This design was run with modified .lib files in place of the original ASAP7 PDK's. Gate delays, capacitances and power were changed (see the excerpt below), so these are not the results of the original ASAP7. The PDK's .lef, .gds and wire RC files are unchanged.

**config.mk**
```make
export PLATFORM = asap7
export DESIGN_NAME = bar_completer
export DESIGN_NICKNAME = d
export VERILOG_FILES = /design/src/rtl/nvme_pcie_pkg.sv /design/src/rtl/bar_reg_file.sv /design/src/rtl/bar_completer.sv
export SDC_FILE = /design/constraint.sdc
export NUM_CORES = 1
export LEC_CHECK = 0
export BUFFER_PORTS_ARGS = -buffer_cell BUFx4_ASAP7_75t_R
export CAP_MARGIN = 15
export CORE_AREA = 1 1 38.4 46.1
export CORNER = TC
export DETAILED_ROUTE_END_ITERATION = 7
export DIE_AREA = 0 0 39.4 47.1
export GPL_ROUTABILITY_DRIVEN = 1
export REMOVE_ABC_BUFFERS = 1
export SYNTH_ARGS = -nofsm -noshare
export SYNTH_HDL_FRONTEND = slang
export SYNTH_SLANG_ARGS = --single-unit
export TC_NLDM_LIB_FILES = /design/modified/asap7sc7p5t_AO_RVT_TT_nldm_211120.lib /design/modified/asap7sc7p5t_INVBUF_RVT_TT_nldm_220122.lib /design/modified/asap7sc7p5t_OA_RVT_TT_nldm_211120.lib /design/modified/asap7sc7p5t_SIMPLE_RVT_TT_nldm_211120.lib /design/modified/asap7sc7p5t_SEQ_RVT_TT_nldm_220123.lib
```
**constraint.sdc**
```tcl
# times in ps, capacitances in fF
create_clock -name user_clk -period 630 [get_ports user_clk]
set_clock_uncertainty 5 [all_clocks]
set_input_delay 63 -clock user_clk [delete_from_list [all_inputs] [get_ports user_clk]]
set_output_delay 63 -clock user_clk [all_outputs]
set_load 1 [all_outputs]
```
**src/rtl/nvme_pcie_pkg.sv**
```systemverilog
// Shared PCIe request/completion definitions for the BAR completer:
// request-type and completion-status codes, FSM encoding, descriptor field offsets.
package nvme_pcie_pkg;

    localparam logic [3:0] REQ_MEM_RD = 4'b0000;
    localparam logic [3:0] REQ_MEM_WR = 4'b0001;

    localparam logic [2:0] CPL_STATUS_SC = 3'b000;
    localparam logic [2:0] CPL_STATUS_UR = 3'b001;

    typedef enum logic [1:0] {
        ST_IDLE     = 2'd0,
        ST_WR_DATA  = 2'd1,
        ST_CPL      = 2'd2,
        ST_CPL_WAIT = 2'd3
    } bar_state_t;

    // CQ descriptor field offsets (low bit of each field)
    localparam int CQ_ADDR_LO = 2;
    localparam int CQ_DW_LO   = 64;
    localparam int CQ_TYPE_LO = 75;
    localparam int CQ_RID_LO  = 80;
    localparam int CQ_TAG_LO  = 96;
    localparam int CQ_TC_LO   = 121;
    localparam int CQ_ATTR_LO = 124;

    // CC descriptor field offsets (low bit of each field)
    localparam int CC_LADDR_LO = 0;
    localparam int CC_BC_LO    = 16;
    localparam int CC_DW_LO    = 32;
    localparam int CC_STAT_LO  = 43;
    localparam int CC_RID_LO   = 48;
    localparam int CC_TAG_LO   = 64;
    localparam int CC_TC_LO    = 89;
    localparam int CC_ATTR_LO  = 92;
    localparam int CC_DATA_LO  = 96;

    typedef struct packed {
        logic [9:0]  dw_addr;   // addr[11:2]
        logic [10:0] dw_cnt;
        logic [3:0]  req_type;
        logic [15:0] rid;
        logic [7:0]  tag;
        logic [2:0]  tc;
        logic [2:0]  attr;
        logic [3:0]  first_be;
    } cq_hdr_t;

    function automatic cq_hdr_t decode_cq(input logic [127:0] d, input logic [3:0] be);
        cq_hdr_t h;
        h.dw_addr  = d[CQ_ADDR_LO +: 10];
        h.dw_cnt   = d[CQ_DW_LO +: 11];
        h.req_type = d[CQ_TYPE_LO +: 4];
        h.rid      = d[CQ_RID_LO +: 16];
        h.tag      = d[CQ_TAG_LO +: 8];
        h.tc       = d[CQ_TC_LO +: 3];
        h.attr     = d[CQ_ATTR_LO +: 3];
        h.first_be = be;
        return h;
    endfunction

    function automatic logic [31:0] be_merge(input logic [31:0] old_val,
                                             input logic [31:0] new_val,
                                             input logic [3:0]  be);
        logic [31:0] res;
        for (int unsigned b = 0; b < 4; b++) begin
            res[8*b +: 8] = be[b] ? new_val[8*b +: 8] : old_val[8*b +: 8];
        end
        return res;
    endfunction

    // Everything except MemWr and the message types expects a completion.
    function automatic logic is_non_posted(input logic [3:0] t);
        return !(t == REQ_MEM_WR || t == 4'b1100 || t == 4'b1101 || t == 4'b1110);
    endfunction

endpackage

```
**src/rtl/bar_reg_file.sv**
```systemverilog
// 32-bit register file: byte-enable write, registered read, and a registered
// copy of the post-merge write value for the write-notify strobe.
module bar_reg_file
    import nvme_pcie_pkg::*;
#(
    parameter int REG_COUNT = 16,
    parameter int IDX_W     = 4
) (
    input  logic             clk,
    input  logic             rst,
    input  logic             wr_en,
    input  logic [IDX_W-1:0] wr_idx,
    input  logic [3:0]       wr_be,
    input  logic [31:0]      wr_data,
    input  logic [IDX_W-1:0] rd_idx,
    output logic [31:0]      rd_data,
    output logic [31:0]      merged_data
);

    logic [31:0] regs [REG_COUNT];
    logic [31:0] wr_merged;

    // Merge incoming bytes over the current register contents
    always_comb begin
        wr_merged = be_merge(regs[wr_idx], wr_data, wr_be);
    end

    // Register update, registered read port and merged-value capture
    always_ff @(posedge clk) begin
        if (rst) begin
            for (int unsigned i = 0; i < REG_COUNT; i++) begin
                regs[i] <= '0;
            end
            rd_data     <= '0;
            merged_data <= '0;
        end else begin
            if (wr_en) begin
                regs[wr_idx] <= wr_merged;
                merged_data  <= wr_merged;
            end
            rd_data <= regs[rd_idx];
        end
    end

endmodule

```
**src/rtl/bar_completer.sv**
```systemverilog
// BAR completer: single-dword MemRd/MemWr target for a small register file,
// driven from an AXIS CQ stream and answering on an AXIS CC stream.
// Optional BAR_COMPLETER_UR_EN: unsupported non-posted requests get a UR completion.
module bar_completer
    import nvme_pcie_pkg::*;
#(
    parameter int C_DATA_WIDTH        = 128,
    parameter int AXI4_CQ_TUSER_WIDTH = 88,
    parameter int AXI4_CC_TUSER_WIDTH = 33,
    parameter int KEEP_WIDTH          = C_DATA_WIDTH / 32,
    parameter int REG_COUNT           = 16
) (
    input  logic                           user_clk,
    input  logic                           user_reset,
    input  logic                           user_lnk_up,
    input  logic [C_DATA_WIDTH-1:0]        m_axis_cq_tdata,
    input  logic [AXI4_CQ_TUSER_WIDTH-1:0] m_axis_cq_tuser,
    input  logic [KEEP_WIDTH-1:0]          m_axis_cq_tkeep,
    input  logic                           m_axis_cq_tlast,
    input  logic                           m_axis_cq_tvalid,
    output logic                           m_axis_cq_tready,
    output logic [C_DATA_WIDTH-1:0]        s_axis_cc_tdata,
    output logic [AXI4_CC_TUSER_WIDTH-1:0] s_axis_cc_tuser,
    output logic [KEEP_WIDTH-1:0]          s_axis_cc_tkeep,
    output logic                           s_axis_cc_tlast,
    output logic                           s_axis_cc_tvalid,
    input  logic [3:0]                     s_axis_cc_tready,
    output logic                           reg_wr_valid,
    output logic [5:0]                     reg_wr_idx,
    output logic [31:0]                    reg_wr_data,
    output logic [15:0]                    req_cnt
);

    localparam int IDX_W = (REG_COUNT > 1) ? $clog2(REG_COUNT) : 1;

    bar_state_t state, state_nxt;
    cq_hdr_t    hdr, in_hdr;
    logic       rst, cc_rdy, cc_load;
    logic       in_range, in_rd_ok, in_wr_ok, in_needs_cpl;
    logic       desc_fire, data_fire, reg_we;
    logic       cpl_pend, hdr_ur, wr_pend;
    logic [IDX_W-1:0] rd_idx;
    logic [31:0]      rd_data;
    logic [127:0]     cc_beat;
    logic [KEEP_WIDTH-1:0] cc_keep;
    logic       unused_bits;

    assign rst    = user_reset | ~user_lnk_up;
    assign cc_rdy = |s_axis_cc_tready;
    assign in_hdr = decode_cq(m_axis_cq_tdata[127:0], m_axis_cq_tuser[3:0]);

    assign in_range = ({22'd0, in_hdr.dw_addr} < 32'(REG_COUNT));
    assign in_rd_ok = (in_hdr.req_type == REQ_MEM_RD) && (in_hdr.dw_cnt == 11'd1) && in_range;
    assign in_wr_ok = (in_hdr.req_type == REQ_MEM_WR) && (in_hdr.dw_cnt == 11'd1) && in_range;
`ifdef BAR_COMPLETER_UR_EN
    assign in_needs_cpl = in_rd_ok || is_non_posted(in_hdr.req_type);
`else
    assign in_needs_cpl = in_rd_ok;
`endif

    assign desc_fire = (state == ST_IDLE) && m_axis_cq_tvalid;
    assign data_fire = (state == ST_WR_DATA) && m_axis_cq_tvalid;
    assign reg_we    = data_fire && wr_pend;

    // Read address comes straight off the descriptor beat so the data is
    // ready by the time the FSM sits in ST_CPL.
    assign rd_idx = (state == ST_IDLE) ? in_hdr.dw_addr[IDX_W-1:0] : hdr.dw_addr[IDX_W-1:0];

    assign s_axis_cc_tuser = '0;
    assign unused_bits = ^{m_axis_cq_tdata, m_axis_cq_tuser, m_axis_cq_tkeep,
                           hdr.dw_addr, hdr.dw_cnt, hdr.req_type};

    bar_reg_file #(
        .REG_COUNT (REG_COUNT),
        .IDX_W     (IDX_W)
    ) u_reg_file (
        .clk         (user_clk),
        .rst         (rst),
        .wr_en       (reg_we),
        .wr_idx      (hdr.dw_addr[IDX_W-1:0]),
        .wr_be       (hdr.first_be),
        .wr_data     (m_axis_cq_tdata[31:0]),
        .rd_idx      (rd_idx),
        .rd_data     (rd_data),
        .merged_data (reg_wr_data)
    );

    // FSM state register
    always_ff @(posedge user_clk) begin
        if (rst) state <= ST_IDLE;
        else     state <= state_nxt;
    end

    // FSM next-state and CQ ready
    // A beat still pending from an earlier completion (ready dropped after
    // ST_CPL exited to idle) stalls ST_CPL rather than being overwritten.
    always_comb begin
        state_nxt        = state;
        m_axis_cq_tready = 1'b0;
        cc_load          = 1'b0;
        case (state)
            ST_IDLE: begin
                m_axis_cq_tready = 1'b1;
                if (m_axis_cq_tvalid) begin
                    if (!m_axis_cq_tlast)  state_nxt = ST_WR_DATA;
                    else if (in_needs_cpl) state_nxt = ST_CPL;
                end
            end
            ST_WR_DATA: begin
                m_axis_cq_tready = 1'b1;
                if (m_axis_cq_tvalid && m_axis_cq_tlast)
                    state_nxt = cpl_pend ? ST_CPL : ST_IDLE;
            end
            ST_CPL: begin
                if (!(s_axis_cc_tvalid && !cc_rdy)) begin
                    cc_load   = 1'b1;
                    state_nxt = cc_rdy ? ST_IDLE : ST_CPL_WAIT;
                end
            end
            ST_CPL_WAIT: begin
                if (cc_rdy) state_nxt = ST_IDLE;
            end
            default: state_nxt = ST_IDLE;
        endcase
    end

    // Header capture and pending-action flags
    always_ff @(posedge user_clk) begin
        if (rst) begin
            hdr      <= '0;
            cpl_pend <= 1'b0;
            hdr_ur   <= 1'b0;
            wr_pend  <= 1'b0;
        end else if (desc_fire) begin
            hdr      <= in_hdr;
            cpl_pend <= in_needs_cpl;
            hdr_ur   <= !in_rd_ok;
            wr_pend  <= in_wr_ok && !m_axis_cq_tlast;
        end else if (data_fire) begin
            wr_pend  <= 1'b0;
        end
    end

    // Accepted-descriptor counter
    always_ff @(posedge user_clk) begin
        if (rst)            req_cnt <= '0;
        else if (desc_fire) req_cnt <= req_cnt + 16'd1;
    end

    // Completion beat contents
    always_comb begin
        cc_beat = '0;
        cc_beat[CC_LADDR_LO +: 7] = {hdr.dw_addr[4:0], 2'b00};
        cc_beat[CC_RID_LO +: 16]  = hdr.rid;
        cc_beat[CC_TAG_LO +: 8]   = hdr.tag;
        cc_beat[CC_TC_LO +: 3]    = hdr.tc;
        cc_beat[CC_ATTR_LO +: 3]  = hdr.attr;
        if (hdr_ur) begin
            cc_beat[CC_STAT_LO +: 3] = CPL_STATUS_UR;
            cc_keep = KEEP_WIDTH'(4'b0111);
        end else begin
            cc_beat[CC_STAT_LO +: 3] = CPL_STATUS_SC;
            cc_beat[CC_BC_LO +: 13]  = 13'd4;
            cc_beat[CC_DW_LO +: 11]  = 11'd1;
            cc_beat[CC_DATA_LO +: 32] = rd_data;
            cc_keep = KEEP_WIDTH'(4'b1111);
        end
    end

    // CC output register: load in ST_CPL, hold until accepted
    always_ff @(posedge user_clk) begin
        if (rst) begin
            s_axis_cc_tdata  <= '0;
            s_axis_cc_tkeep  <= '0;
            s_axis_cc_tlast  <= 1'b0;
            s_axis_cc_tvalid <= 1'b0;
        end else if (cc_load) begin
            s_axis_cc_tdata  <= C_DATA_WIDTH'(cc_beat);
            s_axis_cc_tkeep  <= cc_keep;
            s_axis_cc_tlast  <= 1'b1;
            s_axis_cc_tvalid <= 1'b1;
        end else if (s_axis_cc_tvalid && cc_rdy) begin
            s_axis_cc_tvalid <= 1'b0;
        end
    end

    // Write-notify strobe, aligned with the register update
    always_ff @(posedge user_clk) begin
        if (rst) begin
            reg_wr_valid <= 1'b0;
            reg_wr_idx   <= '0;
        end else begin
            reg_wr_valid <= reg_we;
            if (reg_we) reg_wr_idx <= 6'(hdr.dw_addr[IDX_W-1:0]);
        end
    end

endmodule

```
**asap7_excerpts/config.mk**
```make
# Excerpt of asap7/config.mk
# The design's config.mk overrides what is set with ?=.
export DONT_USE_CELLS          = *x1p*_ASAP7* *xp*_ASAP7*
export DONT_USE_CELLS          += SDF* ICG*
export IO_PLACER_H             ?= M4
export IO_PLACER_V             ?= M5
export MIN_ROUTING_LAYER       ?= M2
export MIN_CLK_ROUTING_LAYER   ?= M4
export MAX_ROUTING_LAYER       ?= M7
```
**asap7_excerpts/tech.lef**
```lef
# Excerpt of asap7/lef/asap7_tech_1x_201209.lef
LAYER M2
  TYPE ROUTING ;
  DIRECTION HORIZONTAL ;
  WIDTH 0.018 ;
  PITCH 0.045 0.036 ;
END M2
LAYER M3
  TYPE ROUTING ;
  DIRECTION VERTICAL ;
  PITCH 0.036 ;
  WIDTH 0.018 ;
END M3
LAYER M4
  TYPE ROUTING ;
  DIRECTION HORIZONTAL ;
  PITCH 0.048 ;
  WIDTH 0.024 ;
END M4
LAYER M5
  TYPE ROUTING ;
  DIRECTION VERTICAL ;
  PITCH 0.048 ;
  WIDTH 0.024 ;
END M5
LAYER M6
  TYPE ROUTING ;
  DIRECTION HORIZONTAL ;
  PITCH 0.064 ;
  WIDTH 0.032 ;
END M6
LAYER M7
  TYPE ROUTING ;
  DIRECTION VERTICAL ;
  PITCH 0.064 ;
  WIDTH 0.032 ;
  TYPE ROUTING ;
  DIRECTION VERTICAL ;
END M7
# Excerpt of asap7/lef/asap7sc7p5t_28_R_1x_220121a.lef
SITE asap7sc7p5t
  CLASS CORE ;
  SIZE 0.054 BY 0.270 ;
END asap7sc7p5t
```
**asap7_excerpts/setRC.tcl**
```tcl
# Excerpt of asap7/setRC.tcl
# kohm/um and fF/um, for estimates until the routed wires are extracted.
set_layer_rc -layer M2 -resistance 4.62311E-02 -capacitance 1.84542E-01
set_layer_rc -layer M3 -resistance 3.63251E-02 -capacitance 1.53955E-01
set_layer_rc -layer M4 -resistance 2.03083E-02 -capacitance 1.89434E-01
set_layer_rc -layer M5 -resistance 1.93005E-02 -capacitance 1.71593E-01
set_layer_rc -layer M6 -resistance 1.18619E-02 -capacitance 1.76146E-01
set_layer_rc -layer M7 -resistance 1.25311E-02 -capacitance 1.47030E-01
set_wire_rc -signal -resistance 3.23151E-02 -capacitance 1.73323E-01
set_wire_rc -clock -resistance 5.13971E-02 -capacitance 1.44549E-01
```
**asap7_excerpts/modified/cells.lib**
```liberty
/* modified .lib: these are not the original PDK's values */
/* Excerpt of the modified library that the flow read. It holds, for a selection of cell families,
   the type with the most total area after synthesis of run 1. Some cells of the worst setup path
   after layout of run 1 are included. Some of that path's arcs have their delay table, with only
   the index points near the path's slews and loads. Of an arc's conditions, only those that set its
   delay on the path are kept. The other tables are samples, cut to their first index points. All
   files have the units and conditions of the first. Other cells, attributes and tables are omitted.
   */
/* /design/modified/asap7sc7p5t_AO_RVT_TT_nldm_211120.lib (modified) */
library (asap7sc7p5t_AO_RVT_TT_nldm_211120) {
  delay_model : table_lookup;
  capacitive_load_unit (1,ff);
  leakage_power_unit : "1pW";
  time_unit : "1ps";
  voltage_unit : "1V";
  nom_voltage : 0.7;
  lu_table_template (delay_template_7x7_x1) {
    variable_1 : input_net_transition;
    variable_2 : total_output_net_capacitance;
  }
  cell (AO21x1_ASAP7_75t_R) {
    area : 0.08748;
    pin (Y) {
      direction : output;
      function : "(A1 * A2) + (B)";
      max_capacitance : 46.08;
      timing () {
        related_pin : "B";
        timing_sense : positive_unate;
        timing_type : combinational;
        when : "(!A1 * A2)";
        cell_fall (delay_template_7x7_x1) {
          index_1 ("20, 40");
          index_2 ("0.72, 1.44, 2.88");
          values ( \
            "34.7105, 38.9845, 46.4183", \
            "40.8078, 45.2259, 52.7805" \
          );
        }
      }
    }
    pin (A1) {
      direction : input;
      capacitance : 0.378097;
      rise_capacitance : 0.378097;
      fall_capacitance : 0.372286;
    }
    pin (A2) {
      direction : input;
      capacitance : 0.387614;
      rise_capacitance : 0.387614;
      fall_capacitance : 0.387335;
    }
    pin (B) {
      direction : input;
      capacitance : 0.388101;
      rise_capacitance : 0.383867;
      fall_capacitance : 0.388101;
    }
  }
  cell (AO32x1_ASAP7_75t_R) {
    area : 0.11664;
    leakage_power () {
      value : 83.2636;
    }
    pin (Y) {
      direction : output;
      function : "(A1 * A2 * A3) + (B1 * B2)";
      max_capacitance : 46.08;
    }
    pin (A1) {
      direction : input;
      capacitance : 0.341631;
      rise_capacitance : 0.338987;
      fall_capacitance : 0.341631;
    }
    pin (A2) {
      direction : input;
      capacitance : 0.283473;
      rise_capacitance : 0.283473;
      fall_capacitance : 0.280964;
    }
    pin (A3) {
      direction : input;
      capacitance : 0.316422;
      rise_capacitance : 0.316422;
      fall_capacitance : 0.313515;
    }
    pin (B1) {
      direction : input;
      capacitance : 0.301275;
      rise_capacitance : 0.301275;
      fall_capacitance : 0.301265;
    }
    pin (B2) {
      direction : input;
      capacitance : 0.27277;
      rise_capacitance : 0.27277;
      fall_capacitance : 0.268922;
    }
  }
}
/* /design/modified/asap7sc7p5t_INVBUF_RVT_TT_nldm_220122.lib (modified) */
library (asap7sc7p5t_INVBUF_RVT_TT_nldm_211120) {
  lu_table_template (delay_template_7x7_x1) {
    variable_1 : input_net_transition;
    variable_2 : total_output_net_capacitance;
  }
  power_lut_template (power_template_7x7_x1) {
    variable_1 : input_transition_time;
    variable_2 : total_output_net_capacitance;
  }
  cell (BUFx2_ASAP7_75t_R) {
    area : 0.0729;
    leakage_power () {
      value : 96.8625;
    }
    pin (Y) {
      direction : output;
      function : "A";
      max_capacitance : 92.16;
      internal_power () {
        related_pin : "A";
        rise_power (power_template_7x7_x1) {
          index_1 ("5, 10");
          index_2 ("1.44, 2.88, 5.76");
          values ( \
            "0.132083, 0.138399, 0.144103", \
            "0.129312, 0.135104, 0.141564" \
          );
        }
      }
    }
    pin (A) {
      direction : input;
      capacitance : 0.523593;
      rise_capacitance : 0.523593;
      fall_capacitance : 0.523545;
    }
  }
  cell (BUFx6f_ASAP7_75t_R) {
    area : 0.1458;
    pin (Y) {
      direction : output;
      function : "A";
      max_capacitance : 184.32;
      timing () {
        related_pin : "A";
        timing_sense : positive_unate;
        timing_type : combinational;
        cell_fall (delay_template_7x7_x1) {
          index_1 ("40, 80, 160");
          index_2 ("11.52, 23.04, 46.08, 92.16, 184.32");
          values ( \
            "43.5513, 52.34, 68.9653, 101.982, 167.662", \
            "54.8271, 63.8434, 80.5791, 113.476, 179.072", \
            "70.326, 79.7506, 96.5839, 129.501, 195.277" \
          );
        }
      }
    }
    pin (A) {
      direction : input;
      capacitance : 1.17881;
      rise_capacitance : 1.17766;
      fall_capacitance : 1.17881;
    }
  }
  cell (INVx1_ASAP7_75t_R) {
    area : 0.04374;
    leakage_power () {
      value : 59.3442;
    }
    pin (Y) {
      direction : output;
      function : "!A";
      max_capacitance : 46.08;
      timing () {
        related_pin : "A";
        timing_sense : negative_unate;
        timing_type : combinational;
        cell_rise (delay_template_7x7_x1) {
          index_1 ("5, 10");
          index_2 ("0.72, 1.44");
          values ( \
            "7.11436, 10.1365", \
            "8.96034, 11.9644" \
          );
        }
      }
    }
    pin (A) {
      direction : input;
      capacitance : 0.619928;
      rise_capacitance : 0.619928;
      fall_capacitance : 0.619647;
    }
  }
}
/* /design/modified/asap7sc7p5t_OA_RVT_TT_nldm_211120.lib (modified) */
library (asap7sc7p5t_OA_RVT_TT_nldm_211120) {
  lu_table_template (delay_template_7x7_x1) {
    variable_1 : input_net_transition;
    variable_2 : total_output_net_capacitance;
  }
  cell (OA211x2_ASAP7_75t_R) {
    area : 0.11664;
    leakage_power () {
      value : 101.405;
    }
    pin (Y) {
      direction : output;
      function : "(A1 * B * C) + (A2 * B * C)";
      max_capacitance : 92.16;
      timing () {
        related_pin : "A2";
        timing_sense : positive_unate;
        timing_type : combinational;
        cell_fall (delay_template_7x7_x1) {
          index_1 ("80, 160");
          index_2 ("1.44, 2.88, 5.76");
          values ( \
            "89.0011, 95.857, 106.768", \
            "114.407, 121.823, 133.295" \
          );
        }
      }
    }
    pin (A1) {
      direction : input;
      capacitance : 0.409997;
      rise_capacitance : 0.405823;
      fall_capacitance : 0.409997;
    }
    pin (A2) {
      direction : input;
      capacitance : 0.434203;
      rise_capacitance : 0.433987;
      fall_capacitance : 0.434203;
    }
    pin (B) {
      direction : input;
      capacitance : 0.330802;
      rise_capacitance : 0.330802;
      fall_capacitance : 0.325541;
    }
    pin (C) {
      direction : input;
      capacitance : 0.339741;
      rise_capacitance : 0.339741;
      fall_capacitance : 0.332519;
    }
  }
}
/* /design/modified/asap7sc7p5t_SIMPLE_RVT_TT_nldm_211120.lib (modified) */
library (asap7sc7p5t_SIMPLE_RVT_TT_nldm_211120) {
  lu_table_template (delay_template_7x7_x1) {
    variable_1 : input_net_transition;
    variable_2 : total_output_net_capacitance;
  }
  power_lut_template (power_template_7x7_x1) {
    variable_1 : input_transition_time;
    variable_2 : total_output_net_capacitance;
  }
  cell (AND3x1_ASAP7_75t_R) {
    area : 0.08748;
    leakage_power () {
      value : 58.4408;
    }
    pin (Y) {
      direction : output;
      function : "(A * B * C)";
      max_capacitance : 46.08;
      timing () {
        related_pin : "A";
        timing_sense : positive_unate;
        timing_type : combinational;
        cell_rise (delay_template_7x7_x1) {
          index_1 ("5, 10, 20");
          index_2 ("0.72, 1.44, 2.88");
          values ( \
            "33.5119, 39.299, 49.1959", \
            "35.4945, 41.3539, 51.1372", \
            "39.8796, 45.5706, 55.4503" \
          );
        }
      }
      internal_power () {
        related_pin : "C";
        rise_power (power_template_7x7_x1) {
          index_1 ("5, 10, 20");
          index_2 ("0.72, 1.44, 2.88");
          values ( \
            "0.0836503, 0.0872993, 0.0912212", \
            "0.0808996, 0.0843813, 0.0883268", \
            "0.0768442, 0.0800032, 0.081963" \
          );
        }
      }
    }
    pin (A) {
      direction : input;
      capacitance : 0.389238;
      rise_capacitance : 0.388807;
      fall_capacitance : 0.389238;
    }
    pin (B) {
      direction : input;
      capacitance : 0.36499;
      rise_capacitance : 0.36499;
      fall_capacitance : 0.357127;
    }
    pin (C) {
      direction : input;
      capacitance : 0.364511;
      rise_capacitance : 0.364511;
      fall_capacitance : 0.355923;
    }
  }
  cell (NAND2x1_ASAP7_75t_R) {
    area : 0.08748;
    leakage_power () {
      value : 103.096;
    }
    pin (Y) {
      direction : output;
      function : "(!A) + (!B)";
      max_capacitance : 46.08;
      timing () {
        related_pin : "A";
        timing_sense : negative_unate;
        timing_type : combinational;
        cell_rise (delay_template_7x7_x1) {
          index_1 ("5, 10");
          index_2 ("0.72, 1.44, 2.88");
          values ( \
            "12.6601, 16.2764, 23.3298", \
            "14.7528, 18.4879, 25.5178" \
          );
        }
      }
    }
    pin (A) {
      direction : input;
      capacitance : 1.00008;
      rise_capacitance : 1.00008;
      fall_capacitance : 0.963511;
    }
    pin (B) {
      direction : input;
      capacitance : 1.00023;
      rise_capacitance : 0.998731;
      fall_capacitance : 1.00023;
    }
  }
  cell (NOR2x1_ASAP7_75t_R) {
    area : 0.08748;
    leakage_power () {
      value : 66.4709;
    }
    pin (Y) {
      direction : output;
      function : "(!A * !B)";
      max_capacitance : 46.08;
      timing () {
        related_pin : "A";
        timing_sense : negative_unate;
        timing_type : combinational;
        cell_rise (delay_template_7x7_x1) {
          index_1 ("5, 10");
          index_2 ("0.72, 1.44, 2.88");
          values ( \
            "10.7305, 13.9744, 20.3647", \
            "12.469, 15.7384, 22.162" \
          );
        }
      }
    }
    pin (A) {
      direction : input;
      capacitance : 0.670911;
      rise_capacitance : 0.645708;
      fall_capacitance : 0.670911;
    }
    pin (B) {
      direction : input;
      capacitance : 0.681511;
      rise_capacitance : 0.681511;
      fall_capacitance : 0.679856;
    }
  }
  cell (OR4x1_ASAP7_75t_R) {
    area : 0.10206;
    leakage_power () {
      value : 68.3967;
    }
    pin (Y) {
      direction : output;
      function : "(A) + (B) + (C) + (D)";
      max_capacitance : 46.08;
      timing () {
        related_pin : "B";
        timing_sense : positive_unate;
        timing_type : combinational;
        cell_fall (delay_template_7x7_x1) {
          index_1 ("10, 20");
          index_2 ("0.72, 1.44, 2.88");
          values ( \
            "36.7694, 41.0114, 47.8703", \
            "39.0378, 43.2684, 50.1265" \
          );
        }
      }
    }
    pin (A) {
      direction : input;
      capacitance : 0.488864;
      rise_capacitance : 0.488864;
      fall_capacitance : 0.485848;
    }
    pin (B) {
      direction : input;
      capacitance : 0.452521;
      rise_capacitance : 0.443681;
      fall_capacitance : 0.452521;
    }
    pin (C) {
      direction : input;
      capacitance : 0.449177;
      rise_capacitance : 0.440364;
      fall_capacitance : 0.449177;
    }
    pin (D) {
      direction : input;
      capacitance : 0.46513;
      rise_capacitance : 0.454929;
      fall_capacitance : 0.46513;
    }
  }
  cell (TIELOx1_ASAP7_75t_R) {
    area : 0.04374;
    leakage_power () {
      value : 1.73837;
    }
    pin (L) {
      direction : output;
      function : "0";
    }
  }
  cell (XNOR2x2_ASAP7_75t_R) {
    area : 0.16038;
    leakage_power () {
      value : 175.037;
    }
    pin (Y) {
      direction : output;
      function : "(A * B) + (!A * !B)";
      max_capacitance : 92.16;
      timing () {
        related_pin : "A";
        timing_sense : positive_unate;
        timing_type : combinational;
        when : "B";
        cell_rise (delay_template_7x7_x1) {
          index_1 ("5, 10");
          index_2 ("1.44, 2.88");
          values ( \
            "23.9082, 27.943", \
            "25.1688, 29.2031" \
          );
        }
      }
    }
    pin (A) {
      direction : input;
      capacitance : 0.807304;
      rise_capacitance : 0.803766;
      fall_capacitance : 0.807304;
    }
    pin (B) {
      direction : input;
      capacitance : 0.780489;
      rise_capacitance : 0.780489;
      fall_capacitance : 0.693689;
    }
  }
}
/* /design/modified/asap7sc7p5t_SEQ_RVT_TT_nldm_220123.lib (modified) */
library (asap7sc7p5t_SEQ_RVT_TT_nldm_220123) {
  lu_table_template (delay_template_7x7) {
    variable_1 : input_net_transition;
    variable_2 : total_output_net_capacitance;
  }
  power_lut_template (passive_power_template_7x1) {
    variable_1 : input_transition_time;
  }
  cell (DFFHQNx1_ASAP7_75t_R) {
    area : 0.2916;
    leakage_power () {
      value : 199.871;
    }
    pin (QN) {
      direction : output;
      function : "IQN";
      max_capacitance : 46.08;
    }
    pin (CLK) {
      direction : input;
      capacitance : 0.346557;
      rise_capacitance : 0.346361;
      fall_capacitance : 0.346557;
      internal_power () {
        when : "(!D * !QN)";
        fall_power (passive_power_template_7x1) {
          index_1 ("5, 10");
          values ( \
            "0.372994, 0.370763" \
          );
        }
      }
    }
    pin (D) {
      direction : input;
      capacitance : 0.40794;
      rise_capacitance : 0.40794;
      fall_capacitance : 0.405665;
    }
    ff (IQN,IQNN) {
      clocked_on : "CLK";
      next_state : "!D";
    }
  }
  cell (DFFHQNx3_ASAP7_75t_R) {
    area : 0.32076;
    pin (QN) {
      direction : output;
      function : "IQN";
      max_capacitance : 92.16;
      timing () {
        related_pin : "CLK";
        timing_sense : non_unate;
        timing_type : rising_edge;
        cell_fall (delay_template_7x7) {
          index_1 ("5, 10, 20");
          index_2 ("2.88, 5.76, 11.52");
          values ( \
            "99.5033, 110.606, 127.372", \
            "101.969, 113.081, 129.84", \
            "106.662, 117.773, 134.533" \
          );
        }
      }
    }
    pin (CLK) {
      direction : input;
      capacitance : 0.346941;
      rise_capacitance : 0.346941;
      fall_capacitance : 0.346744;
    }
    pin (D) {
      direction : input;
      capacitance : 0.407836;
      rise_capacitance : 0.407836;
      fall_capacitance : 0.405861;
    }
    ff (IQN,IQNN) {
      clocked_on : "CLK";
      next_state : "!D";
    }
  }
}
```
The following results are with the modified .lib, not the original.
# --- Word level (Yosys, flattened, before mapping) ---
# Memories as Yosys holds them, arrays and structs flattened. A register that Yosys moved wholly into a read port is not among the register bits.
# Cells that the tools add are included.
word_totals:
  ff_bits: 197
  latchBits: 0
  ram_bits: 512
  mem_bits_ro: 0
  inputBits: 229
  output_inout_bits: 223
  memories: 1
mem_list:
  columns: ["memory", "words", "word_bits", "read_ports", "rd_ports_with_merged_regs", "write_ports", "line_no", "source"]
  rows:
  - ["u_reg_file.regs", 16, 32, 2, 2, 16, "bar_reg_file.sv:20", "logic [31:0] regs [REG_COUNT];"]
op_classes:
  addsub: 1
  multipliers: 0
  n_div: 0
  order_cmp: 1
  n_eq_ne: 10
  n_shift: 0
  muxes: 36
  bitwise_logic: 2
  n_reduce_logical: 22
op_table:
  columns: ["operator", "count"]
  rows:
  - ["two-way mux 32 bit", 2]
  - ["two-way mux 8 bit", 4]
  - ["OR reduction 32 bit", 1]
  - ["two-way mux 4 bit", 5]
  - ["adder 16 x 1 -> 16 bit (second input constant)", 1]
  - ["two-way mux 2 bit", 8]
  - ["two-way mux 1 bit", 15]
  - ["equality test 11 x 1 -> 1 bit (second input constant)", 1]
  - ["logical AND 1 bit", 11]
  - ["< comparator 10 x 5 -> 1 bit (second input constant)", 1]
  - ["case mux 2 bit (4 select lines)", 1]
  - ["!= test 2 bit (second input constant)", 3]
  - ["AND reduction 5 bit", 1]
  - ["equality test 2 bit (second input constant)", 2]
  - ["equality test 4 x 1 -> 1 bit (second input constant)", 1]
  - ["zero test 4 bit", 1]
  - ["nonzero test 2 bit", 2]
  - ["OR reduction 4 bit", 1]
  - ["zero test 1 bit", 3]
  - ["two-way mux 3 bit", 1]
  - ["!= test 3 bit (second input constant)", 1]
  - ["equality test 2 x 1 -> 1 bit (second input constant)", 1]
  - ["zero test 2 bit", 1]
  - ["!= test 2 x 1 -> 1 bit (second input constant)", 1]
  - ["other kinds (3)", 3]

# --- Logic depth before layout (Yosys ltp) ---
# Gate-level depths: netlist of run 1.
depth:
  word_depth: 8
  ltp_mapped: 11
  ltp_nobuf: 6

# --- By module ---
# Synthesis of run 1 repeated with hierarchy kept, for this count alone.
unflattened:
  hier_cells: 5679
  area_unflattened_um2: 641.826
by_module_without_submodules:
  columns: ["mod", "instances", "cells_per_inst", "area_per_inst_um2", "seq_area_each_um2"]
  rows:
  - ["bar_reg_file", 1, 4843, 543.688, 167.962]
  - ["bar_completer", 1, 836, 98.138, 39.658]

# --- Least setup slack after synthesis of run 1 ---
# Ideal clock, no wire load.
synth_path:
  path_type: "register to register"
  from: "reg state[1]"
  to: "mem u_reg_file.regs[1][1]"
  arrival_time_ps: 443.3
  setup_slack_ps: 157.1
  stages_incl_launch_ff: 11
  n_path_buf: 6
  synth_period_minus_slack_ps: 472.9
  path_cell_list: "DFFHQNx1 BUFx3 AND4x1 BUFx2 AND4x1 BUFx3 BUFx4f BUFx3 AND3x1 AO32x1 BUFx2"
synth_rtl:
  columns: ["item", "line_no", "source"]
  rows:
  - ["from (decl)", "bar_completer.sv:36", "bar_state_t state, state_nxt;"]
  - ["from (signal assigned)", "bar_completer.sv:91", "else state <= state_nxt;"]
  - ["to (decl)", "bar_reg_file.sv:20", null]

# --- Cells and area after synthesis of run 1, for the excerpt's cell types ---
synth_cells_by_type:
  columns: ["cell", "count", "total_area_um2"]
  rows:
  - ["DFFHQNx1", 716, 208.786]
  - ["BUFx2", 1200, 87.480]
  - ["AND3x1", 815, 71.296]
  - ["AO32x1", 527, 61.469]
  - ["OA211x2", 307, 35.808]
  - ["NAND2x1", 349, 30.531]
  - ["INVx1", 649, 28.387]
  - ["OR4x1", 133, 13.574]
  - ["AO21x1", 83, 7.261]
  - ["NOR2x1", 71, 6.211]
  - ["BUFx6f", 10, 1.458]
  - ["XNOR2x2", 5, 0.802]
  - ["TIELOx1", 1, 0.044]
  - ["other types (20)", 616, 80.846]
  - ["all cells", 5482, 633.953]

# --- Cell delays on the worst setup path of the routed design of run 1 ---
# Extracted parasitics: loads include the wires, and delays are computed at the effective capacitance, not at the whole load.
layout_launch:
  path_type: "register to register"
  launch_clk_at_ps: 110.9
layout_arcs:
  columns: ["cell", "pins", "edge_in_out", "input_wire_delay_ps", "input_transition_ps", "load_fF", "cell_delay_ps", "t_out_ps"]
  rows:
  - ["DFFHQNx3", "CLK->QN", "rise->fall", 0.0, 18.8, 3.90, 109.8, 220.7]
  - ["BUFx6f", "A->Y", "fall->fall", 0.8, 49.4, 23.87, 46.6, 268.1]
  - ["BUFx6f", "A->Y", "fall->fall", 18.8, 74.2, 55.67, 67.5, 354.4]
  - ["OA211x2", "A2->Y", "fall->fall", 33.8, 142.8, 0.43, 103.9, 492.0]
  - ["AO21x1", "B->Y", "fall->fall", 0.0, 25.2, 1.00, 38.0, 530.0]
  - ["OR4x1", "B->Y", "fall->fall", 0.1, 17.3, 0.61, 37.7, 567.8]
  - ["OA21x2", "B->Y", "fall->fall", 0.1, 14.6, 8.78, 55.4, 623.3]
  - ["AO32x1", "B2->Y", "fall->fall", 1.6, 64.6, 0.72, 65.4, 690.3]
layout_path_end:
  arrival_time_ps: 690.4
  required_time_ps: 724.8
  setup_slack_ps: 34.4

The following results are with the modified .lib, not the original.
==> impl_results.md, run 1 <==
* Number of diodes at 0
* Total gr overflow at 0
* Mapped cell area at 634.0 µm²
* Final WL at 18520 µm
* Drt first pass iters at 5
* Sequential share of the synthesized area at 0.3293
* Per-cell routed wire length at 3.598 µm
* RSZ-0062 raised after global routing: false
* Post-DP Area at 590.3 µm²
* Slowest-stage cell, CP: DFFHQNx3
* Setup_tns at 0 ps
* Crit-path cells: BUFx6f -> BUFx6f -> OA211x2 -> AO21x1 -> OR4x1 -> OA21x2 -> AO32x1
* Syn-to-layout area delta at -3.381%
* Leakage at 446.8 nW
* Routed via count at 48332
* Number of buffers created by CTS at 40
* Syn Area/Cell at 0.1156 µm²
* Fin crit period at 595.6 ps
* Die Y-Extent at 47.10 µm
* Pin count of the biggest net entering global routing at 201
* Setup crit start kind: flip-flop
* Post-CTS sizing at 0
* Synth Instances at 5482
* Worst Hold Launch: m_axis_cq_tdata[6]
* Chip width at 39.40 µm
* Design Area, Final at 612.5 µm²
* Post-route ant nets at 0
* Root buffer cell: BUFx16f
* Worst EP arrival at 690 ps
* Slew at the pin with the worst max-slew slack at 288.7 ps
* Max FO, Critical Path at 64
* TritonCTS clock tree: built
* Routability Congestion at 0.5786
* Setup CP Type: flip-flop to flip-flop
* Top cells by area, synth: DFFHQNx1 33%, BUFx2 14%, AND3x1 11%
* Ports at 452
* Power density over the cells at 3705 nW/µm²
* Starting Density at 0.3785
* Nets at 4934
* Max Root-Sink Buffers at 3
* Cell taking the most area after synthesis: DFFHQNx1
* Share of cells above drive strength 1 at 0.1984
* Final HPWL from detailed placement at 10600 µm
* Hold Crit Class: input pin to flip-flop
* Async SR Flop Fraction at 0
* Vias per cell at 9.389
* Predominant post-synthesis flop cell: DFFHQNx1
* CP required at 725 ps
* First-pass GRT wire length at 26010 µm
* Yosys warning count at 1
* Register-to-register setup slack at 34 ps
* Yosys reg bits at 716
* Slew margin rel. at 0.09769
* Max-Cap Viols at 0
* Peak Freq at 1679 MHz
* Critical path endpoint category: flip-flop
* GR Util All Layers at 0.1131
* Cell Rows at 166
* Most used cell, CP: BUFx6f
* Cell variety after synth at 33
* Reg2reg path depth at 7
* DRC viols at 0
* Die area at 1856 µm²
* Vias in the first global route at 41220
* Endpoints failing hold at 0
* Final period util at 0.9454
* Worst Hold End: cc_beat[6]
* Worst stage delay on the critical path at 110 ps
* Peak supply drop at 0.003191 V
* # clock sinks at 716
* Final Max Tran Viols at 0
* RR Endpoint: u_reg_file.regs[1][18]
* Cell with the most instances after synthesis: BUFx2
* Buffers on Ports at 219
* Clock Latency Late Sink at 116 ps
* Yosys top cell area share at 0.3293
* H-Tree Depth at 2
* WHS Path Cells at 2
* DRT iter0 DRCs at 1510
* Status: complete, no violations
* Synth top cells by count: 1200 x BUFx2, 815 x AND3x1, 716 x DFFHQNx1
* CORE AREA at 1675 µm²
* Worst-path clk slew at 19 ps
* Setup violations, final at 0
flip-flops by register name (all words and copies together), names as in the netlist, named ones only:
register                count
hdr                         4
wr_pend                     1
u_reg_file.regs           512
s_axis_cc_tdata            69
state                       2
reg_wr_valid                1
cpl_pend                    1
req_cnt                    16
hdr_ur                      1
u_reg_file.rd_data         32
cc_beat                    35
s_axis_cc_tkeep             1
u_reg_file.merged_data     32
reg_wr_idx                  4
s_axis_cc_tvalid            1
per-stage QoR:
stage / instances / power (mW) / setup slack (ps) / utilization / hold slack (ps)
after global routing: 5148 / 2.325 / 39.19 / 0.3657 / 6.352
after floorplan: 4259 / 1.342 / -2240 / - / 72.22
final: 5148 / 2.269 / 34.39 / 0.3657 / 12.99
after detailed placement: 5042 / 1.364 / 76.01 / 0.3525 / 87.04
after global placement: 5042 / 1.364 / 79.13 / 0.3525 / 87.03
after CTS: 5148 / 2.263 / 65.70 / 0.3657 / 2.381
where the power goes:
part / leakage, nW / switching [mW] / internal (mW)
registers: 136 / 0.00936 / 0.884
clock network: 22.1 / 0.426 / 0.500
logic: 288 / 0.291 / 0.159
total: 447 / 0.726 / 1.54
worst max path at each step:
stage,to,cells past startpoint,start
CTS,u_reg_file.regs[12][13],6,state[0]
floorplan,u_reg_file.merged_data[30],5,flip-flop
global placement,u_reg_file.regs[14][2],6,state[0]
finish,u_reg_file.regs[1][18],7,flip-flop
global route,u_reg_file.regs[15][17],7,flip-flop
detailed placement,u_reg_file.regs[12][2],6,state[0]
layout make-up:
type | count | area (µm²)
repair buffers | 404 | 41.96
inverters | 652 | 28.59
tie cells | 93 | 4.068
clock inverters | 19 | 1.108
well taps | 416 | 12.13
multi-input cells | 2798 | 297.5
clock buffers | 50 | 18.39
fillers | 8095 | 1062
flip-flops and latches | 716 | 208.8
metal layers:
layer	wire, µm	global-route usage
M3	9084	0.2367
M6	0	0
M7	0	0
M2	6644	0.2657
M5	334	0.01476
M4	2455	0.02992
placed cells by master (no fill, tap or decap), types with 6 or more instances in the layout:
cell      count
AND2x2       34
BUFx16f       6
INVx2         7
AOI211x1    256
BUFx24       40
AO32x1      527
NOR2x1       71
OA21x2       68
AND3x1      815
TIELOx1      93
OR3x1        43
NAND2x1     349
DFFHQNx1    715
AO22x1       32
OR5x1         6
INVx1       657
OA211x2     307
OR2x2        44
OR4x1       133
BUFx2        42
BUFx4       219
AO21x1       83
BUFx3       100
BUFx6f       44
cells by family (layout without fill, tap and decap cells):
logic type      after synthesis  after routing  synth area share
buf+inv                    1967           1125            0.2014
simple gates               1508           1508            0.2123
compound gates             1285           1285            0.2556
flops                       716            716            0.3293
xor+xnor                      5              5          0.001265
other cells                   1             93        0.00006900
timing repair:
item                      CTS  global route
hold buffers               37             0
hold endpoints to repair   34             0
setup buffers               0             0
critical path, delay by kind of cell (launching register included):
family                 cells  cell delay, ps
AOI/OAI and AO/OA          4             263
and+or+nand+nor            1              38
DFF                        1             110
buffers and inverters      2             114
Note: power is estimated with default switching activity, not from simulation.
==> run 2, diff against run 1 <==
Settings changed: RECOVER_POWER set to 25.
The following results are with the modified .lib, not the original.
==> run 2 against run 1 <==
  * The run now ends with max-slew violations unresolved
  * Count of clock-buffer cells in the layout unchanged
  * Die area is the same
  * Sequential power hardly changed
  * Final area about the same
  * Power barely moved
  * Combinational power about the same
  * Routed wire length hardly changed
  * Sequential share of layout area is essentially flat
  * Non-clock buffer count is the same
  * First-iteration DRC count up 2.1%
  * Final cell count did not move
  * Critical path type unchanged
  * Critical endpoint unchanged
  * Largest power group unchanged
==> impl_results.md, run 2 (synthesis results as in run 1) <==
* Largest register by flop count: u_reg_file.regs
* Final HPWL from detailed placement at 10600 µm (unchanged)
* RSZ-0062 raised after global routing: false
* Total gr overflow at 0 (unchanged)
* Vias per cell at 9.414 (+0.27%)
* Final period util at 0.9441 (-0.001311)
* Worst stage delay on the critical path at 110 ps (about the same)
* Endpoints failing hold at 0 (unchanged)
* # clock sinks at 716 (unchanged)
* Die area at 1856 µm² (unchanged)
* DRC viols at 0 (unchanged)
* First-pass GRT wire length at 26010 µm (unchanged)
* Max-Cap Viols at 0 (unchanged)
* Slowest-stage cell, CP: DFFHQNx3
* Placed cells at 5042 (unchanged)
* Power density over the cells at 3709 nW/µm² (+0.12%)
* Leakage at 446.1 nW (-0.15%)
* Buffers on Ports at 219 (unchanged)
* Peak Freq at 1681 MHz (+0.14%)
* Nets at 4934 (unchanged)
* Worst EP arrival at 690 ps (about the same)
* Max reg flops at 512 (unchanged)
* Max Root-Sink Buffers at 3 (unchanged)
* Commonest non-fill, non-tap cell in the layout: AND3x1
* Peak supply drop at 0.003195 V (+0.12%)
* Clock Latency Late Sink at 115 ps (about the same)
* Cell Rows at 166 (unchanged)
* Hold_ws at 13.09 ps (+0.09470 ps)
* Fin crit period at 594.8 ps (-0.8261 ps)
* Hold-fix buffers, CTS at 37 (unchanged)
* Setup CP Type: flip-flop to flip-flop
* Number of diodes at 0 (unchanged)
* Reg2reg path depth at 7 (unchanged)
* Chip width at 39.40 µm (unchanged)
* Routability Congestion at 0.5786 (unchanged)
* Critical path endpoint category: flip-flop
* CP endpoint: u_reg_file.regs[1][18]
* Fill cell count at 8100 (+0.062%)
* Root buffer cell: BUFx16f
* Pin count of the biggest net entering global routing at 201 (unchanged)
* Final Max Tran Viols at 290 (+290)
* Max FO, Critical Path at 64 (unchanged)
* Fin cells at 5148 (unchanged)
* Ports at 452 (unchanged)
* RR Endpoint: u_reg_file.regs[1][18]
* Final total power at 2.271 mW (about the same)
* Slew margin rel. at -0.3105 (-0.4082)
* Hold Crit Class: input pin to flip-flop
* Most used cell, CP: BUFx6f
* Post-route ant nets at 0 (unchanged)
* H-Tree Depth at 2 (unchanged)
* Routed via count at 48462 (+0.27%)
* Slew at the pin with the worst max-slew slack at 419.3 ps (+130.6 ps)
* Final WL at 18510 µm (about the same)
* TritonCTS clock tree: built
* Setup crit start kind: flip-flop
* Postcts setup bufs at 0 (unchanged)
* Status: complete, but fails checks
* Starting Density at 0.3785 (unchanged)
* Crit-path cells: BUFx6f -> BUFx6f -> OA211x2 -> AO21x1 -> OR4x1 -> OA21x2 -> AO32x1
* DRT iter0 DRCs at 1541 (+2.1%)
* Commonest non-fill, non-tap cells in the layout: 815 x AND3x1, 715 x DFFHQNx1, 657 x INVx1, 527 x AO32x1, 349 x NAND2x1
* Die Y-Extent at 47.10 µm (unchanged)
* Design Area, Final at 612.2 µm² (about the same)
* Register-to-register setup slack at 35 ps (about the same)
* Drt first pass iters at 5 (unchanged)
* Setup_tns at 0 ps (unchanged)
* CP required at 725 ps (about the same)
* GR Util All Layers at 0.1131 (unchanged)
* Post-CTS sizing at 0 (unchanged)
* Number of buffers created by CTS at 40 (unchanged)
* Per-cell routed wire length at 3.595 µm (about the same)
* Vias in the first global route at 41220 (unchanged)
* Failing checks: max-slew violations
* Share of cells above drive strength 1 at 0.1984 (unchanged)
* Syn-to-layout area delta at -3.438% (about the same)
* Post-DP Area at 590.3 µm² (unchanged)
* Worst-path clk slew at 19 ps (about the same)
* CORE AREA at 1675 µm² (unchanged)
* Setup violations, final at 0 (unchanged)
## run 2: cell types whose count changed in the layout (fill, tap and decap cells not counted)
cell	before	now
BUFx2	42	51
BUFx3	100	95
BUFx6f	44	40
## run 2: power by group
part | total, mW | internal, mW | switching [mW]
clock | 0.926 | 0.500 | 0.427
sequential | 0.894 | 0.885 | 0.00935
combinational | 0.450 | 0.159 | 0.291
total | 2.27 | 1.54 | 0.727
## run 2: area by class of cell
cell class	instances	area, µm²	share of cell area
clock buffers	50	18.39	0.03003
well taps	416	12.13	0.01982
inverters	652	28.59	0.04671
tie cells	93	4.068	0.006645
flip-flops and latches	716	208.8	0.3411
multi-input cells	2798	297.5	0.4859
clock inverters	19	1.108	0.001810
repair buffers	404	41.60	0.06795
## run 2: worst min path at each step
| stage | from | to | slack (ps) | depth (start not counted) |
|---|---|---|---|---|
| floorplan | m_axis_cq_tlast | wr_pend | 72 | 2 |
| global placement | u_reg_file.merged_data[3] | u_reg_file.merged_data[3] | 87 | 2 |
| detailed placement | u_reg_file.merged_data[3] | u_reg_file.merged_data[3] | 87 | 2 |
| CTS | m_axis_cq_tdata[6] | cc_beat[6] | 2 | 2 |
| global route | m_axis_cq_tdata[6] | cc_beat[6] | 6 | 2 |
| finish | m_axis_cq_tdata[6] | cc_beat[6] | 13 | 2 |
## run 2: through the flow
step	setup WS, ps	util
floorplan	-2240	-
global placement	79.13	0.3525
detailed placement	76.01	0.3525
CTS	65.70	0.3657
global route	37.31	0.3655
finish	35.22	0.3655
## run 2: per-layer routing
metal / track usage / wire [µm]
M7: 0 / 0
M3: 0.2367 / 9068
M2: 0.2657 / 6665
M6: 0 / 0
M5: 0.01476 / 342
M4: 0.02992 / 2429
## run 2: critical path: cells and delay by family, from the launching register on
kind / cells / cell delay, ps
and+or+nand+nor: 1 / 38
buffers and inverters: 2 / 114
DFF: 1 / 110
AOI/OAI and AO/OA: 4 / 262
==> run 3, diff against run 2 <==
Clock period 630 ps to 570 ps, I/O delays scaled along.
The following results are with the modified .lib, not the original.
==> run 3 against run 2 <==
  * The flow finishes with violations (max-slew violations, negative setup slack)
  * Largest power group unchanged
  * Sequential power is 11% higher
  * Via count shrank 0.32%
  * Largest cell class unchanged
  * Routed wire length down 0.64%
  * Combinational power up 11%
  * Critical path type unchanged
  * Critical path depth fell by 1
==> impl_results.md, run 3 (synthesis results as in run 1) <==
* Worst-path clk slew at 20 ps (about the same)
* Peak supply drop at 0.003030 V (-5.2%)
* Switching share of total power at 0.3193 (-0.0007222)
* Slew margin rel. at -0.001037 (+0.3094)
* Sequential Power Share at 0.395 (about the same)
* Fill cell count at 8077 (-0.28%)
* Slowest-stage cell, CP: OA211x2
* Slew at the pin with the worst max-slew slack at 320.3 ps (-99.02 ps)
* Int Power at 1.702 mW (+10%)
* Die Y-Extent at 47.10 µm (unchanged)
* Nets at 4938 (+0.081%)
* Final WL at 18390 µm (-0.64%)
* TritonCTS clock tree: built
* Peak Freq at 1734 MHz (+3.1%)
* Final Max Tran Viols at 4 (-99%)
* Fin crit period at 576.8 ps (-17.95 ps)
* CP required at 667 ps (-58 ps)
* Vias per cell at 9.377 (-0.40%)
* Commonest non-fill, non-tap cell in the layout: AND3x1
* First-pass GRT wire length at 25900 µm (-0.40%)
* Share of cells above drive strength 1 at 0.1993 (+0.0008881)
* GR Util All Layers at 0.1124 (-0.0006445)
* Worst EP arrival at 673 ps (-16 ps)
* Max Root-Sink Buffers at 3 (unchanged)
* Hold Crit Class: input pin to flip-flop
* Worst stage delay on the critical path at 116 ps (+6 ps)
* Area of the multi-input gates at 297.5 µm² (unchanged)
* Number of buffers created by CTS at 40 (unchanged)
* Part of the power in the clock network at 0.406 (-0.002)
* RSZ-0062 raised after global routing: false
* Reg area at 208.8 µm² (unchanged)
* Layout Utilization at 0.3659 (about the same)
* Commonest non-fill, non-tap cells in the layout: 815 x AND3x1, 715 x DFFHQNx1, 656 x INVx1, 527 x AO32x1, 349 x NAND2x1
* Pin count of the biggest net entering global routing at 257 (+28%)
* CORE AREA at 1675 µm² (unchanged)
* Root buffer cell: BUFx16f
* H-Tree Depth at 2 (unchanged)
* Setup crit start kind: flip-flop
* Final total power at 2.501 mW (+10%)
* Buffers on Ports at 219 (unchanged)
* Max FO, Critical Path at 116 (+81%)
* Power density over the cells at 4081 nW/µm² (+10%)
* Routability Congestion at 0.5720 (-1.1%)
* Comb pwr share at 0.199 (about the same)
* Per-cell routed wire length at 3.569 µm (-0.71%)
* Setup violations, final at 48 (+48)
* Largest register by flop count: u_reg_file.regs
* Endpoints failing hold at 0 (unchanged)
* Vias in the first global route at 41557 (+0.82%)
* CP Buf/Inv Count at 1 (-1)
* Crit-path cells: BUFx24 -> OA211x2 -> AO21x1 -> OR4x1 -> OA21x2 -> AO32x1
* DRT iter0 DRCs at 1564 (+1.5%)
* Cell family with most CP delay: compound AO/OA/AOI/OAI gates
* Starting Density at 0.3785 (unchanged)
* Syn-to-layout area delta at -3.344% (about the same)
* Cell Rows at 166 (unchanged)
* Post-DP Area at 591.0 µm² (+0.12%)
* Ports at 452 (unchanged)
* Clock Latency Late Sink at 117 ps (+2 ps)
* Leakage at 447.1 nW (+0.21%)
* Die area at 1856 µm² (unchanged)
* Routed via count at 48308 (-0.32%)
* Psw at 0.7986 mW (+9.9%)
* Worst Setup Slack, final at -6.831 ps (-42.05 ps)
* Critical path endpoint category: flip-flop
* Max-Cap Viols at 0 (unchanged)
* Final period util at 1.012 (+0.06789)
* Post-route ant nets at 0 (unchanged)
* Chip width at 39.40 µm (unchanged)
* Failing checks: max-slew violations, negative setup slack
* Number of diodes at 0 (unchanged)
* Max reg flops at 512 (unchanged)
* # clock sinks at 716 (unchanged)
* Design Area, Final at 612.8 µm² (about the same)
* Final HPWL from detailed placement at 10680 µm (+0.75%)
* DRC viols at 0 (unchanged)
* Drt first pass iters at 6 (+1)
* Setup CP Type: flip-flop to flip-flop
* Status: complete, but fails checks
* Total gr overflow at 0 (unchanged)
run 3: timing repair:
| action | CTS | global route |
|---|---|---|
| setup endpoints to repair | 0 | 34 |
| setup buffers | 0 | 0 |
| hold endpoints to repair | 33 | 1 |
| gates resized for setup | 0 | 0 |
| hold buffers | 36 | 1 |
run 3: cell type report:
type                       instances  share of cell area
inverter                         652             0.04666
clock inverter                    18            0.001927
tie                               93            0.006639
tap                              416             0.01980
clock buffer                      51             0.02979
timing repair buffer             408             0.06896
sequential                       716              0.3408
multi-input combinational       2798              0.4854
run 3: final timing paths:
check,start,to,slack [ps],cells past startpoint
hold reg to reg,u_reg_file.merged_data[27],u_reg_file.merged_data[27],87,2
setup / recovery,flip-flop,u_reg_file.regs[15][16],-7,6
setup reg to reg,flip-flop,u_reg_file.regs[15][16],-7,6
hold / removal,m_axis_cq_tuser[3],hdr[3],7,2
run 3: power groups by stage:
stage | clock network, mW | logic [mW] | registers, mW
6_report | 1.01 | 0.498 | 0.988
5_1_grt | 1.07 | 0.515 | 0.987
4_1_cts | 1.02 | 0.486 | 0.989
3_5_place_dp | 0 | 0.482 | 1.03
3_3_place_gp | 0 | 0.481 | 1.03
2_1_floorplan | 0 | 0.443 | 1.04
run 3: through the flow:
stage | setup TNS, ps | cells | hold slack [ps] | setup slack (ps)
2_1_floorplan | -1313170 | 4259 | 66.22 | -2300
3_3_place_gp | 0 | 5046 | 87.02 | 49.53
3_5_place_dp | 0 | 5046 | 87.20 | 46.44
4_1_cts | 0 | 5151 | 0.3921 | 32.24
5_1_grt | 0 | 5152 | 3.614 | 3.636
6_report | -174.3 | 5152 | 6.813 | -6.831
run 3: layer usage:
| layer | share of wire | up-vias | wire [µm] | track usage |
|---|---|---|---|---|
| M2 | 0.36 | 27042 | 6535 | 0.2583 |
| M7 | 0 | - | 0 | 0 |
| M3 | 0.50 | 3965 | 9142 | 0.2394 |
| M6 | 0.00022 | 0 | 4 | 0 |
| M4 | 0.13 | 337 | 2338 | 0.02988 |
| M5 | 0.020 | 4 | 368 | 0.01565 |
| M1 | - | 16960 | - | - |
